--- src/rtl/parking_pkg.sv ---
// Shared types and helpers for the parking gate controller: slot geometry,
// gate FSM states and slot-search/count functions.
package parking_pkg;

  localparam int NUM_SLOTS  = 4;
  localparam int SLOT_IDX_W = 2;

  typedef enum logic [0:0] {
    IDLE      = 1'b0,
    DOOR_HOLD = 1'b1
  } gate_state_t;

  typedef struct packed {
    logic                  valid;
    logic [SLOT_IDX_W-1:0] idx;
  } free_slot_t;

  // Scans from the top so the final hit is the lowest-index free slot.
  function automatic free_slot_t lowest_free(input logic [NUM_SLOTS-1:0] slots);
    free_slot_t r;
    r.valid = 1'b0;
    r.idx   = '0;
    for (int i = NUM_SLOTS - 1; i >= 0; i--) begin
      if (!slots[i]) begin
        r.valid = 1'b1;
        r.idx   = SLOT_IDX_W'(i);
      end else begin
        r.valid = r.valid;
      end
    end
    return r;
  endfunction

  function automatic logic [2:0] free_slots(input logic [NUM_SLOTS-1:0] slots);
    logic [2:0] cnt;
    cnt = 3'(NUM_SLOTS);
    for (int i = 0; i < NUM_SLOTS; i++) begin
      if (slots[i]) begin
        cnt = cnt - 3'd1;
      end else begin
        cnt = cnt;
      end
    end
    return cnt;
  endfunction

endpackage

--- src/rtl/parking_gate_controller_debouncer.sv ---
// Two-flop synchroniser plus consecutive-sample debouncer for one raw sensor;
// emits a one-cycle pulse on each accepted rising level.
module sensor_debouncer #(
  parameter int DEBOUNCE_CYCLES = 400000
) (
  input  logic clk,
  input  logic reset,
  input  logic raw_i,
  output logic rise_o
);

  localparam int CNT_W = (DEBOUNCE_CYCLES > 1) ? $clog2(DEBOUNCE_CYCLES) : 1;
  localparam logic [CNT_W-1:0] CNT_LAST = CNT_W'(DEBOUNCE_CYCLES - 1);

  logic             sync1_q, sync2_q;
  logic             level_q, level_d;
  logic             rise_q, rise_d;
  logic [CNT_W-1:0] cnt_q, cnt_d;

  // Any sample matching the current level restarts the run of mismatches.
  always_comb begin
    level_d = level_q;
    rise_d  = 1'b0;
    cnt_d   = '0;
    if (sync2_q == level_q) begin
      cnt_d = '0;
    end else if (cnt_q == CNT_LAST) begin
      level_d = ~level_q;
      rise_d  = ~level_q;
      cnt_d   = '0;
    end else begin
      cnt_d = cnt_q + CNT_W'(1);
    end
  end

  always_ff @(posedge clk) begin
    if (reset) begin
      sync1_q <= 1'b0;
      sync2_q <= 1'b0;
      level_q <= 1'b0;
      rise_q  <= 1'b0;
      cnt_q   <= '0;
    end else begin
      sync1_q <= raw_i;
      sync2_q <= sync1_q;
      level_q <= level_d;
      rise_q  <= rise_d;
      cnt_q   <= cnt_d;
    end
  end

  assign rise_o = rise_q;

endmodule

--- src/rtl/parking_gate_controller.sv ---
// Parking gate controller: debounced sensor events, single-depth pending
// latches, occupancy register and gate hold timing.
module parking_gate_controller
  import parking_pkg::*;
#(
  parameter int DEBOUNCE_CYCLES  = 400000,
  parameter int DOOR_HOLD_CYCLES = 80000000
) (
  input  logic                  clk,
  input  logic                  reset,
  input  logic                  entry_sensor,
  input  logic                  exit_sensor,
  input  logic [SLOT_IDX_W-1:0] switch,
  output logic [NUM_SLOTS-1:0]  slots,
  output logic                  door_open_pulse,
  output logic                  full_pulse,
  output logic                  invalid_exit_pulse,
  output logic                  door_busy,
  output logic [2:0]            free_count,
  output logic [SLOT_IDX_W-1:0] last_slot
);

  localparam int HOLD_W = (DOOR_HOLD_CYCLES > 1) ? $clog2(DOOR_HOLD_CYCLES) : 1;
  localparam logic [HOLD_W-1:0] HOLD_LAST = HOLD_W'(DOOR_HOLD_CYCLES - 1);

  logic entry_rise_s, exit_rise_s;

  sensor_debouncer #(.DEBOUNCE_CYCLES(DEBOUNCE_CYCLES)) u_entry_db (
    .clk    (clk),
    .reset  (reset),
    .raw_i  (entry_sensor),
    .rise_o (entry_rise_s)
  );

  sensor_debouncer #(.DEBOUNCE_CYCLES(DEBOUNCE_CYCLES)) u_exit_db (
    .clk    (clk),
    .reset  (reset),
    .raw_i  (exit_sensor),
    .rise_o (exit_rise_s)
  );

  gate_state_t           state_q, state_d;
  logic [HOLD_W-1:0]     hold_q, hold_d;
  logic [NUM_SLOTS-1:0]  slots_q, slots_d;
  logic [2:0]            free_q, free_d;
  logic [SLOT_IDX_W-1:0] last_q, last_d;
  logic                  door_q, door_d;
  logic                  full_q, full_d;
  logic                  inv_q, inv_d;
  logic                  entry_pend_q, entry_pend_d;
  logic                  exit_pend_q, exit_pend_d;
  logic [SLOT_IDX_W-1:0] exit_sw_q, exit_sw_d;
  logic                  entry_srv_s, exit_srv_s;
  free_slot_t            free_sel_s;

  // Gate FSM: serves one pending event per IDLE cycle, exit before entry.
  always_comb begin
    state_d     = state_q;
    hold_d      = hold_q;
    slots_d     = slots_q;
    last_d      = last_q;
    door_d      = 1'b0;
    full_d      = 1'b0;
    inv_d       = 1'b0;
    entry_srv_s = 1'b0;
    exit_srv_s  = 1'b0;
    free_sel_s  = lowest_free(slots_q);
    case (state_q)
      IDLE: begin
        hold_d = '0;
        if (exit_pend_q) begin
          exit_srv_s = 1'b1;
          if (slots_q[exit_sw_q]) begin
            slots_d[exit_sw_q] = 1'b0;
            door_d             = 1'b1;
            last_d             = exit_sw_q;
            state_d            = DOOR_HOLD;
          end else begin
            inv_d = 1'b1;
          end
        end else if (entry_pend_q) begin
          entry_srv_s = 1'b1;
          if (free_sel_s.valid) begin
            slots_d[free_sel_s.idx] = 1'b1;
            door_d                  = 1'b1;
            last_d                  = free_sel_s.idx;
            state_d                 = DOOR_HOLD;
          end else begin
            full_d = 1'b1;
          end
        end else begin
          state_d = IDLE;
        end
      end
      DOOR_HOLD: begin
        if (hold_q == HOLD_LAST) begin
          hold_d  = '0;
          state_d = IDLE;
        end else begin
          hold_d = hold_q + HOLD_W'(1);
        end
      end
      default: begin
        state_d = IDLE;
        hold_d  = '0;
      end
    endcase
  end

  // A second event while the flag is still set is dropped, not queued.
  always_comb begin
    entry_pend_d = entry_pend_q ? ~entry_srv_s : entry_rise_s;
    exit_pend_d  = exit_pend_q ? ~exit_srv_s : exit_rise_s;
    if (!exit_pend_q && exit_rise_s) begin
      exit_sw_d = switch;
    end else begin
      exit_sw_d = exit_sw_q;
    end
    free_d = free_slots(slots_d);
  end

  always_ff @(posedge clk) begin
    if (reset) begin
      state_q      <= IDLE;
      hold_q       <= '0;
      slots_q      <= '0;
      free_q       <= 3'd4;
      last_q       <= '0;
      door_q       <= 1'b0;
      full_q       <= 1'b0;
      inv_q        <= 1'b0;
      entry_pend_q <= 1'b0;
      exit_pend_q  <= 1'b0;
      exit_sw_q    <= '0;
    end else begin
      state_q      <= state_d;
      hold_q       <= hold_d;
      slots_q      <= slots_d;
      free_q       <= free_d;
      last_q       <= last_d;
      door_q       <= door_d;
      full_q       <= full_d;
      inv_q        <= inv_d;
      entry_pend_q <= entry_pend_d;
      exit_pend_q  <= exit_pend_d;
      exit_sw_q    <= exit_sw_d;
    end
  end

  assign slots              = slots_q;
  assign free_count         = free_q;
  assign last_slot          = last_q;
  assign door_open_pulse    = door_q;
  assign full_pulse         = full_q;
  assign invalid_exit_pulse = inv_q;
  assign door_busy          = (state_q == DOOR_HOLD);

endmodule

--- config.mk ---
export PLATFORM = ihp-sg13g2
export DESIGN_NAME = parking_gate_controller
export DESIGN_NICKNAME = d
export VERILOG_FILES = /design/src/rtl/parking_pkg.sv /design/src/rtl/parking_gate_controller_debouncer.sv /design/src/rtl/parking_gate_controller.sv
export SDC_FILE = /design/constraint.sdc
export NUM_CORES = 1
export LEC_CHECK = 0
export BUFFER_PORTS_ARGS = -buffer_cell sg13g2_buf_2
export CORE_UTILIZATION = 60
export CTS_CLUSTER_SIZE = 5
export DETAILED_ROUTE_END_ITERATION = 10
export PLACE_DENSITY_LB_ADDON = 0.15
export SLEW_MARGIN = 20
export SYNTH_ARGS = -nofsm -noshare
export SYNTH_HDL_FRONTEND = slang
export SYNTH_SLANG_ARGS = --single-unit
--- constraint.sdc ---
create_clock -name clk -period 2 [get_ports clk]
set_clock_uncertainty 0.1 [all_clocks]
set_input_delay 0.2 -clock clk [delete_from_list [all_inputs] [get_ports clk]]
set_output_delay 0.2 -clock clk [all_outputs]
set_load 0.02 [all_outputs]
==> results.py, run 1 <==
metrics = {
    "route": {
        "routed_via_density": 5.30,
        "vias": 2997,
        "drt_wl_total_um": 10000,
        "dr.pass1.iters": 4,
        "drt_iter0_drc": 121,
        "remaining_drc_errors": 0,
        "wl_per_cell_um": 17.7,
        "ant_nets": 0,
    },
    "die": {
        "row_count": 30,
        "start_util": 0.611,
        "coreArea_um2": 13000,
        "dieArea_um2": 22500,
        "die_x_um": 150,
        "die_h_um": 150,
        "io-pin-count": 19,
        "tap_cells": 0,
    },
    "power": {
        "p_sw_frac": 0.132,
        "power_switching_mw": 0.465,
        "internal_power_mw": 3.06,
        "clkPwrFrac": 0.296,
        "comb_power_share": 0.012,
        "power_density_nw_per_um2": 387,
        "ir_worst_vdd_v": 0.00403,
        "p_leak_nw": 281,
        "total_power_mw": 3.53,
        "seqPwrFrac": 0.691,
    },
    "synthesis": {
        "yosysSeqAreaShare": 0.554,
        "avgSynthCellArea_um2": 18.0,
        "yosysMostFrequentCell": "dfrbpq_1",
        "netlist_instances": 441,
        "synth.cell_area_um2": 7950,
        "yosysWarnings": 1,
        "synth_top_cell_area_share": 0.554,
        "synth_ff_type": "dfrbpq_1",
        "ys_seq_elements": 90,
        "yosys.area.top_type": "dfrbpq_1",
        "yosysUniqueCellTypes": 31,
        "synth_area_leaders": "dfrbpq_1 (55%), nor2_1 (7.4%), xor2_1 (6.8%)",
        "synth_commonest_cells": "dfrbpq_1 (90), nor2_1 (81), nand2_1 (37), xor2_1 (37), xnor2_1 (28)",
    },
    "worst_setup_path": {
        "worstSetupStartpointType": "flip-flop",
        "crit_arrival_ps": 1750,
        "r2r_setup_slack_ps": 360,
        "path_max_fanout": 8,
        "crit_chain": "nand4_1 > nor4_1 > or3_1 > buf_1 > nor2_1",
        "worst-setup-path-type": "reg -> reg",
        "worstPathRequired_ps": 2110,
        "cpMaxStageDelayCell": "nor4_1",
        "critPathCaptureType": "flip-flop",
        "slowest_delay_ps": 390,
        "setup.worst_path.start": "u_exit_db.cnt_q[0]",
        "r2r-start": "u_exit_db.cnt_q[0]",
    },
    "hold_path": {
        "hold_class": "reg -> reg",
        "hp-start": "u_entry_db.sync1_q",
    },
    "cts": {
        "cts.sinks": 90,
        "cts_resized": 0,
        "numCtsBuffers": 17,
        "cts_root_buf": "buf_4",
        "cts-htree-levels": 4,
        "clockBufferDepth": 2,
        "path_clk_slew_ps": 30,
        "clock_latency_ps": 340,
        "cts_tree": "built",
    },
    "cells_and_area": {
        "n_antenna_cell": 0,
        "utilization": 0.700,
        "area_delta_synth_final_pct": 14.5,
        "drive_above_1_share": 0.0689,
        "final_cell_area_um2": 9110,
        "fin_nets": 568,
    },
    "run": {
        "drv_cap": 0,
    },
    "place": {
        "io_buffers": 18,
        "placed_area_um2": 8580,
        "hpwl_um": 7710,
        "gp_congestion": 0.471,
    },
    "outcome": {
        "status": "complete, but fails checks",
        "violations": "fanout limit",
    },
    "sta": {
        "drv_slew": 0,
        "final-setup-viol-count": 0,
        "tns_ps": 0,
        "hold_ws_ps": 161,
        "worst-slew-pin-transition_ps": 354,
        "relSlewSlack": 0.859,
        "min_period_ps": 1640,
        "rsz0062_at_grt": "false",
        "fin_crit_sh": 0.819,
        "finalHoldViolCount": 0,
        "clock.fmax_mhz": 610,
        "drv_fanout": 1,
    },
    "global_routing": {
        "antenna_found_initial": 0,
        "grt_start_max_net_pins": 17,
        "grt_pass1_vias": 3149,
        "grt_util_all_layers": 0.0686,
        "grt_pass1_wl_um": 17800,
        "grt.overflow.total": 0,
    },
}
## worst max-delay path, delay by kind of cell (launching register included)
kind	cells	cell delay, ps
and+or+nand+nor	4	1000
DFF	1	230
buffers and inverters	1	190
## layout make-up
type	instances	area, um^2
multi-input cells	317	3220
repair buffers	37	356
fillers	620	3900
clock inverters	6	32.7
tie cells	90	653
inverters	9	49.0
flip-flops and latches	90	4410
clock buffers	17	392
## state kept, by name, indices dropped and copies added (netlist names)
| register | count |
|---|---|
| u_entry_db.cnt_q | 19 |
| u_exit_db.level_q | 1 |
| door_open_pulse | 1 |
| last_slot | 2 |
| exit_pend_q | 1 |
| u_entry_db.sync2_q | 1 |
| door_busy | 1 |
| slots | 4 |
| entry_pend_q | 1 |
| full_pulse | 1 |
| invalid_exit_pulse | 1 |
| u_exit_db.sync1_q | 1 |
| u_entry_db.level_q | 1 |
| hold_q | 27 |
| u_entry_db.sync1_q | 1 |
| exit_sw_q | 2 |
| free_count | 3 |
| u_exit_db.cnt_q | 19 |
| u_exit_db.sync2_q | 1 |
| u_entry_db.rise_o | 1 |
| u_exit_db.rise_o | 1 |
## cells in the final DEF, fill, tap and decap left out, types with 2 or more instances in the layout
cell type      count
a21oi_1            8
a22oi_1            4
and2_1             5
and3_1             2
and4_1             8
buf_1             13
buf_2             18
buf_8             16
dfrbpq_1          90
dlygate4sd3_1      6
inv_1             15
mux2_1             4
nand2_1           37
nand2b_1           9
nand3_1           22
nand3b_1           3
nand4_1           14
nor2_1            81
nor2b_1           17
nor3_1            12
nor4_1             9
nor4_2             3
o21ai_1            7
or2_1              3
tiehi             90
xnor2_1           28
xor2_1            37
## power groups by stage
stage                     clock, mW  sequential (mW)  combinational, mW
after floorplan                   0             2.46             0.0288
after global placement            0             2.46             0.0343
after detailed placement          0             2.46             0.0344
after CTS                      1.08             2.44             0.0414
after global routing           1.15             2.43             0.0520
final                          1.05             2.44             0.0438
## through the flow
stage | cells | setup WS (ps)
4_1_cts | 566 | 354
5_1_grt | 566 | 160
2_1_floorplan | 530 | 554
6_report | 566 | 361
3_3_place_gp | 537 | 414
3_5_place_dp | 537 | 368
## routing by layer
layer,vias up,GRT usage,wire (um)
Metal5,-,0,0
Metal3,50,0.104,4170
Metal2,1259,0.178,5650
Metal4,0,0.00123,203
Metal1,1688,-,-
## logic make-up after synthesis
group | share of synthesized area
compound gates | 0.0260
xor+xnor | 0.119
buf+inv | 0.0404
flops | 0.554
mux | 0.00913
other cells | 0.000913
simple gates | 0.251
## path summary, 6_finish.rpt
kind                                             to  depth (start not counted)
worst max-delay path            u_exit_db.cnt_q[15]                          5
worst min-delay path             u_entry_db.sync2_q                          1
worst max register to register  u_exit_db.cnt_q[15]                          5
worst min register to register   u_entry_db.sync2_q                          1
## what timing repair did
action / in CTS / in global routing
hold endpoints to repair: 5 / 0
setup buffers: 0 / 0
hold buffers: 6 / 0
Note: power is estimated with default switching activity, not from simulation.
==> inputs of run 2 (changes only) <==
CORE_UTILIZATION = 54   (was 60)
clock period = 1.5 ns   (was 2 ns; I/O delays follow)
==> run 2 against run 1 <==
The flow still finishes with violations (fanout limit); register-to-register slack worse by 260 ps; die area is 8.5% higher; clock-buffer cell count stayed put; via count is 1.5% higher; setup slack worse by 260 ps; sequential share of layout area is 0.85 points lower; maximum frequency is 17% higher; clock power is 32% higher; sequential cell count stayed put; worst hold slack hardly changed; largest cell class unchanged; first-iteration DRC count is 7.4% lower; core utilization is 4.6 points lower.
==> results.py, run 2 (synthesis gave the netlist of run 1 again) <==
metrics = {
    "outcome": {
        "status": "complete, but fails checks",
        "violations": "fanout limit",
    },
    "hold_path": {
        "hold_class": "reg -> reg",
        "hp-start": "u_exit_db.sync1_q",
        "whs_endpoint": "u_exit_db.sync2_q",
        "hold_depth": 1,
    },
    "worst_setup_path": {
        "worstPathRequired_ps": 1620,
        "crit_chain": "and4_1 > buf_1 > and4_1 > nand4_1 > nand3_1 > buf_2 > nor2_1",
        "path_max_fanout": 8,
        "timing.critical_path.mode_cell": "and4_1",
        "slowest_delay_ps": 220,
        "crit_arrival_ps": 1510,
        "r2r_cells": 7,
        "critPathCaptureType": "flip-flop",
        "worstSetupStartpointType": "flip-flop",
        "worst-setup-path-type": "reg -> reg",
        "r2r_setup_slack_ps": 110,
        "reg2reg_to": "u_entry_db.cnt_q[5]",
        "cpMaxStageDelayCell": "dfrbpq_1",
        "r2r-start": "u_entry_db.cnt_q[0]",
    },
    "global_routing": {
        "grt_start_max_net_pins": 17,
        "grt.overflow.total": 0,
        "antenna_found_initial": 0,
        "grt_util_all_layers": 0.0650,
        "grt_pass1_vias": 3230,
        "grt_pass1_wl_um": 18500,
    },
    "die": {
        "row_count": 31,
        "io-pin-count": 19,
        "start_util": 0.561,
        "dieArea_um2": 24400,
        "coreArea_um2": 14200,
        "die_x_um": 156,
        "die_h_um": 156,
        "tap_cells": 0,
    },
    "power": {
        "internal_power_mw": 4.08,
        "seqPwrFrac": 0.691,
        "comb_power_share": 0.013,
        "clkPwrFrac": 0.296,
        "power_switching_mw": 0.623,
        "p_sw_frac": 0.132,
        "p_leak_nw": 343,
        "power_density_nw_per_um2": 507,
        "ir_worst_vdd_v": 0.00778,
    },
    "cts": {
        "cts-htree-levels": 4,
        "cts_root_buf": "buf_4",
        "cts.sinks": 90,
        "clockBufferDepth": 2,
        "path_clk_slew_ps": 30,
        "cts_tree": "built",
        "numCtsBuffers": 17,
        "clock_latency_ps": 330,
    },
    "place": {
        "placed_area_um2": 8710,
        "io_buffers": 18,
        "hpwl_um": 8110,
        "placed_cells": 554,
        "gp_congestion": 0.480,
    },
    "sta": {
        "relSlewSlack": 0.919,
        "final-setup-viol-count": 0,
        "clock.fmax_mhz": 717,
        "finalHoldViolCount": 0,
        "fin_crit_sh": 0.930,
        "min_period_ps": 1390,
        "worst-slew-pin-transition_ps": 202,
        "drv_slew": 0,
        "drv_fanout": 1,
    },
    "route": {
        "vias": 3043,
        "metal3_length_um": 4440,
        "drt_iter0_drc": 112,
        "remaining_drc_errors": 0,
        "ant_nets": 0,
        "routed_via_density": 5.20,
        "dr.pass1.iters": 4,
        "drt_wl_total_um": 10700,
        "wl_metal2_um": 6090,
        "wl_metal4_um": 160,
        "wl_per_cell_um": 18.3,
    },
    "cells_and_area": {
        "final_cell_area_um2": 9270,
        "top_regs": "hold_q: 27 flops, u_entry_db.cnt_q: 19 flops, u_exit_db.cnt_q: 19 flops",
        "fillers": 713,
        "regMostFlops": "hold_q",
        "largest_reg_flops": 27,
        "multiInputGateArea_um2": 3230,
        "n_antenna_cell": 0,
        "area_delta_synth_final_pct": 16.6,
        "fin_nets": 587,
        "final_cells": 585,
        "drive_above_1_share": 0.0821,
        "regArea_um2": 4410,
        "final_cell_mix": "dfrbpq_1 (90), tiehi (90), nor2_1 (81), nand2_1 (37), xor2_1 (37)",
    },
    "run": {
        "drv_cap": 0,
    },
}
run 2: changes by cell type in the layout (fill, tap and decap cells not counted):
| cell | change |
|---|---|
| nand2b_1 | -1 |
| nand2b_2 | +1 |
| nor3_2 | +1 |
| buf_1 | +12 |
| buf_2 | +7 |
| nor3_1 | -1 |
run 2: power by group through the flow:
stage	Sequential (mW)	Combinational (mW)	Clock, mW
after floorplan	3.28	0.0384	0
after global placement	3.28	0.0468	0
after detailed placement	3.28	0.0475	0
after CTS	3.25	0.0568	1.44
after global routing	3.24	0.0706	1.53
final	3.25	0.0606	1.39
run 2: final cells by class:
class / count / share of cell area
sequential: 90 / 0.476
multi-input combinational: 317 / 0.348
tie: 90 / 0.0705
timing repair buffer: 56 / 0.0546
clock buffer: 17 / 0.0423
inverter: 9 / 0.00528
clock inverter: 6 / 0.00352
run 2: worst max path at each step:
stage                              from                    to  slack (ps)  cells past startpoint
CTS                           hold_q[0]             hold_q[3]          20                      7
global route                  hold_q[0]            hold_q[14]          -8                      7
finish              u_entry_db.cnt_q[0]   u_entry_db.cnt_q[5]         110                      7
detailed placement            hold_q[0]             hold_q[3]          30                      7
global placement              hold_q[0]             hold_q[2]          70                      7
floorplan           u_entry_db.cnt_q[0]  u_entry_db.cnt_q[18]          50                      7
run 2: routing by layer:
| layer | vias up | part of all wire | global-route usage |
|---|---|---|---|
| Metal1 | 1734 | - | - |
| Metal5 | - | 0 | 0 |
| Metal3 | 26 | 0.42 | 0.0997 |
| Metal4 | 0 | 0.015 | 0 |
| Metal2 | 1283 | 0.57 | 0.168 |
run 2: worst max-delay path, delay by kind of cell (launching register included):
| family | cells | cell delay (ps) |
|---|---|---|
| flip-flops | 1 | 220 |
| buffers and inverters | 2 | 260 |
| AND/OR/NAND/NOR | 5 | 690 |
run 2: stage by stage:
stage                     hold slack [ps]  total power [mW]  setup TNS (ps)  setup WS [ps]   util
after floorplan                       140              3.32               0           54.5      -
after global placement                149              3.33               0           69.9  0.615
after detailed placement              153              3.33               0           33.6  0.615
after CTS                             164              4.74               0           18.3  0.651
after global routing                  176              4.85           -8.18          -8.18  0.654
final                                 161              4.70               0            105  0.654
run 2: repair_timing:
action                                  4_1_cts  5_1_grt
endpoints found under the setup margin        0       45
gates resized for setup                       0        7
setup buffers                                 0        2
hold buffers                                  6        0
hold endpoints to repair                      6        0
==> inputs of run 3 (changes only) <==
CORE_ASPECT_RATIO = 1.2   (was unset)
GPL_TIMING_DRIVEN = 0   (was unset)
==> run 3 against run 2 <==
The flow still finishes with violations (fanout limit); maximum frequency down 3.4%; critical path type unchanged; global-route usage barely moved; register-to-register slack worse by 50 ps; largest cell class unchanged; setup slack worse by 50 ps; sequential cell count did not move; core utilization increased by 4.4 points.
==> results.py, run 3 (synthesis gave the netlist of run 1 again) <==
metrics = {
    "cells_and_area": {
        "layout_commonest_cell": "tiehi",
        "largest_reg_flops": 27,
        "area_delta_synth_final_pct": 24.6,
        "drive_above_1_share": 0.153,
        "top_regs": "hold_q: 27 flops, u_entry_db.cnt_q: 19 flops, u_exit_db.cnt_q: 19 flops",
        "regMostFlops": "hold_q",
        "final_cell_mix": "tiehi (90), dfrbpq_1 (80), nor2_1 (79), buf_1 (39), xor2_1 (37)",
        "n_antenna_cell": 0,
        "fin_nets": 622,
    },
    "die": {
        "dieArea_um2": 24500,
        "tap_cells": 0,
        "coreArea_um2": 14200,
        "row_count": 34,
        "die_x_um": 146,
        "start_util": 0.560,
        "die_h_um": 168,
        "io-pin-count": 19,
    },
    "global_routing": {
        "grt_start_max_net_pins": 17,
        "grt_pass1_vias": 3271,
        "grt.overflow.total": 0,
        "grt_util_all_layers": 0.0650,
        "antenna_found_initial": 0,
        "grt_pass1_wl_um": 18800,
    },
    "place": {
        "gp_congestion": 0.436,
        "hpwl_um": 7850,
        "place_ws_ps": -448,
        "io_buffers": 17,
    },
    "sta": {
        "drv_fanout": 1,
        "clock.fmax_mhz": 692,
        "fin_crit_sh": 0.963,
        "setup_slack_ps": 55.3,
        "finalHoldViolCount": 0,
        "final-setup-viol-count": 0,
        "drv_slew": 0,
        "worst-slew-pin-transition_ps": 239,
        "min_period_ps": 1440,
        "hold_ws_ps": 50.2,
        "relSlewSlack": 0.905,
    },
    "power": {
        "seqPwrFrac": 0.687,
        "ir_worst_vdd_v": 0.00504,
        "p_leak_nw": 322,
        "power_density_nw_per_um2": 477,
        "p_sw_frac": 0.135,
        "power_switching_mw": 0.639,
        "comb_power_share": 0.016,
        "clkPwrFrac": 0.297,
        "internal_power_mw": 4.09,
    },
    "route": {
        "dr.pass1.iters": 4,
        "routed_via_density": 5.19,
        "vias": 3217,
        "ant_nets": 0,
        "drt_wl_total_um": 11400,
        "drt_iter0_drc": 191,
        "wl_per_cell_um": 18.3,
        "remaining_drc_errors": 0,
    },
    "cts": {
        "cts_tree": "built",
        "cts_root_buf": "buf_4",
        "numCtsBuffers": 17,
        "cts-htree-levels": 4,
        "clock_latency_ps": 330,
        "cts.sinks": 90,
        "path_clk_slew_ps": 30,
        "clockBufferDepth": 2,
    },
    "worst_setup_path": {
        "worstPathRequired_ps": 1620,
        "path_max_fanout": 8,
        "worstSetupStartpointType": "flip-flop",
        "critPathCaptureType": "flip-flop",
        "crit_arrival_ps": 1560,
        "worst-setup-path-type": "reg -> reg",
    },
    "outcome": {
        "status": "complete, but fails checks",
        "violations": "fanout limit",
    },
    "hold_path": {
        "hold_class": "in -> reg",
    },
    "run": {
        "drv_cap": 0,
    },
}
run 3: final timing paths:
kind         slack (ps)  cells after the start           startpoint                   end
min reg2reg         160                      1   u_entry_db.sync1_q    u_entry_db.sync2_q
max                  60                     10  u_entry_db.cnt_q[0]  u_entry_db.cnt_q[15]
max reg2reg          60                     10  u_entry_db.cnt_q[0]  u_entry_db.cnt_q[15]
min                  50                      3                reset    u_entry_db.level_q
run 3: worst max-delay path: stages (launching register included):
cell and delay [ps]:
dfrbpq_2 190, and4_1 190, and4_2 190, nand4_1 160
buf_1 110, nand3_1 50, buf_4 110, buf_16 70
buf_16 60, buf_16 60, nor2_1 30
run 3: through the flow:
stage          instances  power [mW]  cell area, um^2  TNS (ps)   util
2_1_floorplan        530        3.32             8600         0      -
3_3_place_gp         547        3.33             8750     -1640  0.617
3_5_place_dp         559        3.33             8840    -11520  0.623
4_1_cts              605        4.75             9610     -41.7  0.677
5_1_grt              620        4.87             9910      -268  0.698
6_report             620        4.73             9910         0  0.698
run 3: final cells by class:
cell class,instances,area (um^2)
multi-input cells,317,3320
plain buffers,20,272
flip-flops and latches,90,4430
fillers,651,4280
tie cells,90,653
repair buffers,71,764
inverters,9,50.8
clock inverters,6,32.7
clock buffers,17,392
run 3: repair_timing:
action	in CTS	in global routing
setup buffers	20	21
endpoints found under the setup margin	52	42
gates cloned	0	0
hold endpoints to repair	6	0
resized for setup	28	28
hold buffers	5	0
pin swaps	11	11
run 3: per-layer routing:
layer	wire length [um]	part of all wire	global-route usage	vias to the layer above
Metal3	4060	0.36	0.0878	65
Metal5	0	0	0	-
Metal2	7050	0.62	0.184	1362
Metal1	-	-	-	1790
Metal4	259	0.023	0.000565	0
run 3: power groups by stage:
stage / Sequential [mW] / Clock (mW) / Combinational [mW]
after floorplan: 3.28 / 0 / 0.0384
after detailed placement: 3.28 / 0 / 0.0503
final: 3.25 / 1.41 / 0.0745
after CTS: 3.25 / 1.44 / 0.0635
after global placement: 3.28 / 0 / 0.0470
after global routing: 3.25 / 1.54 / 0.0851
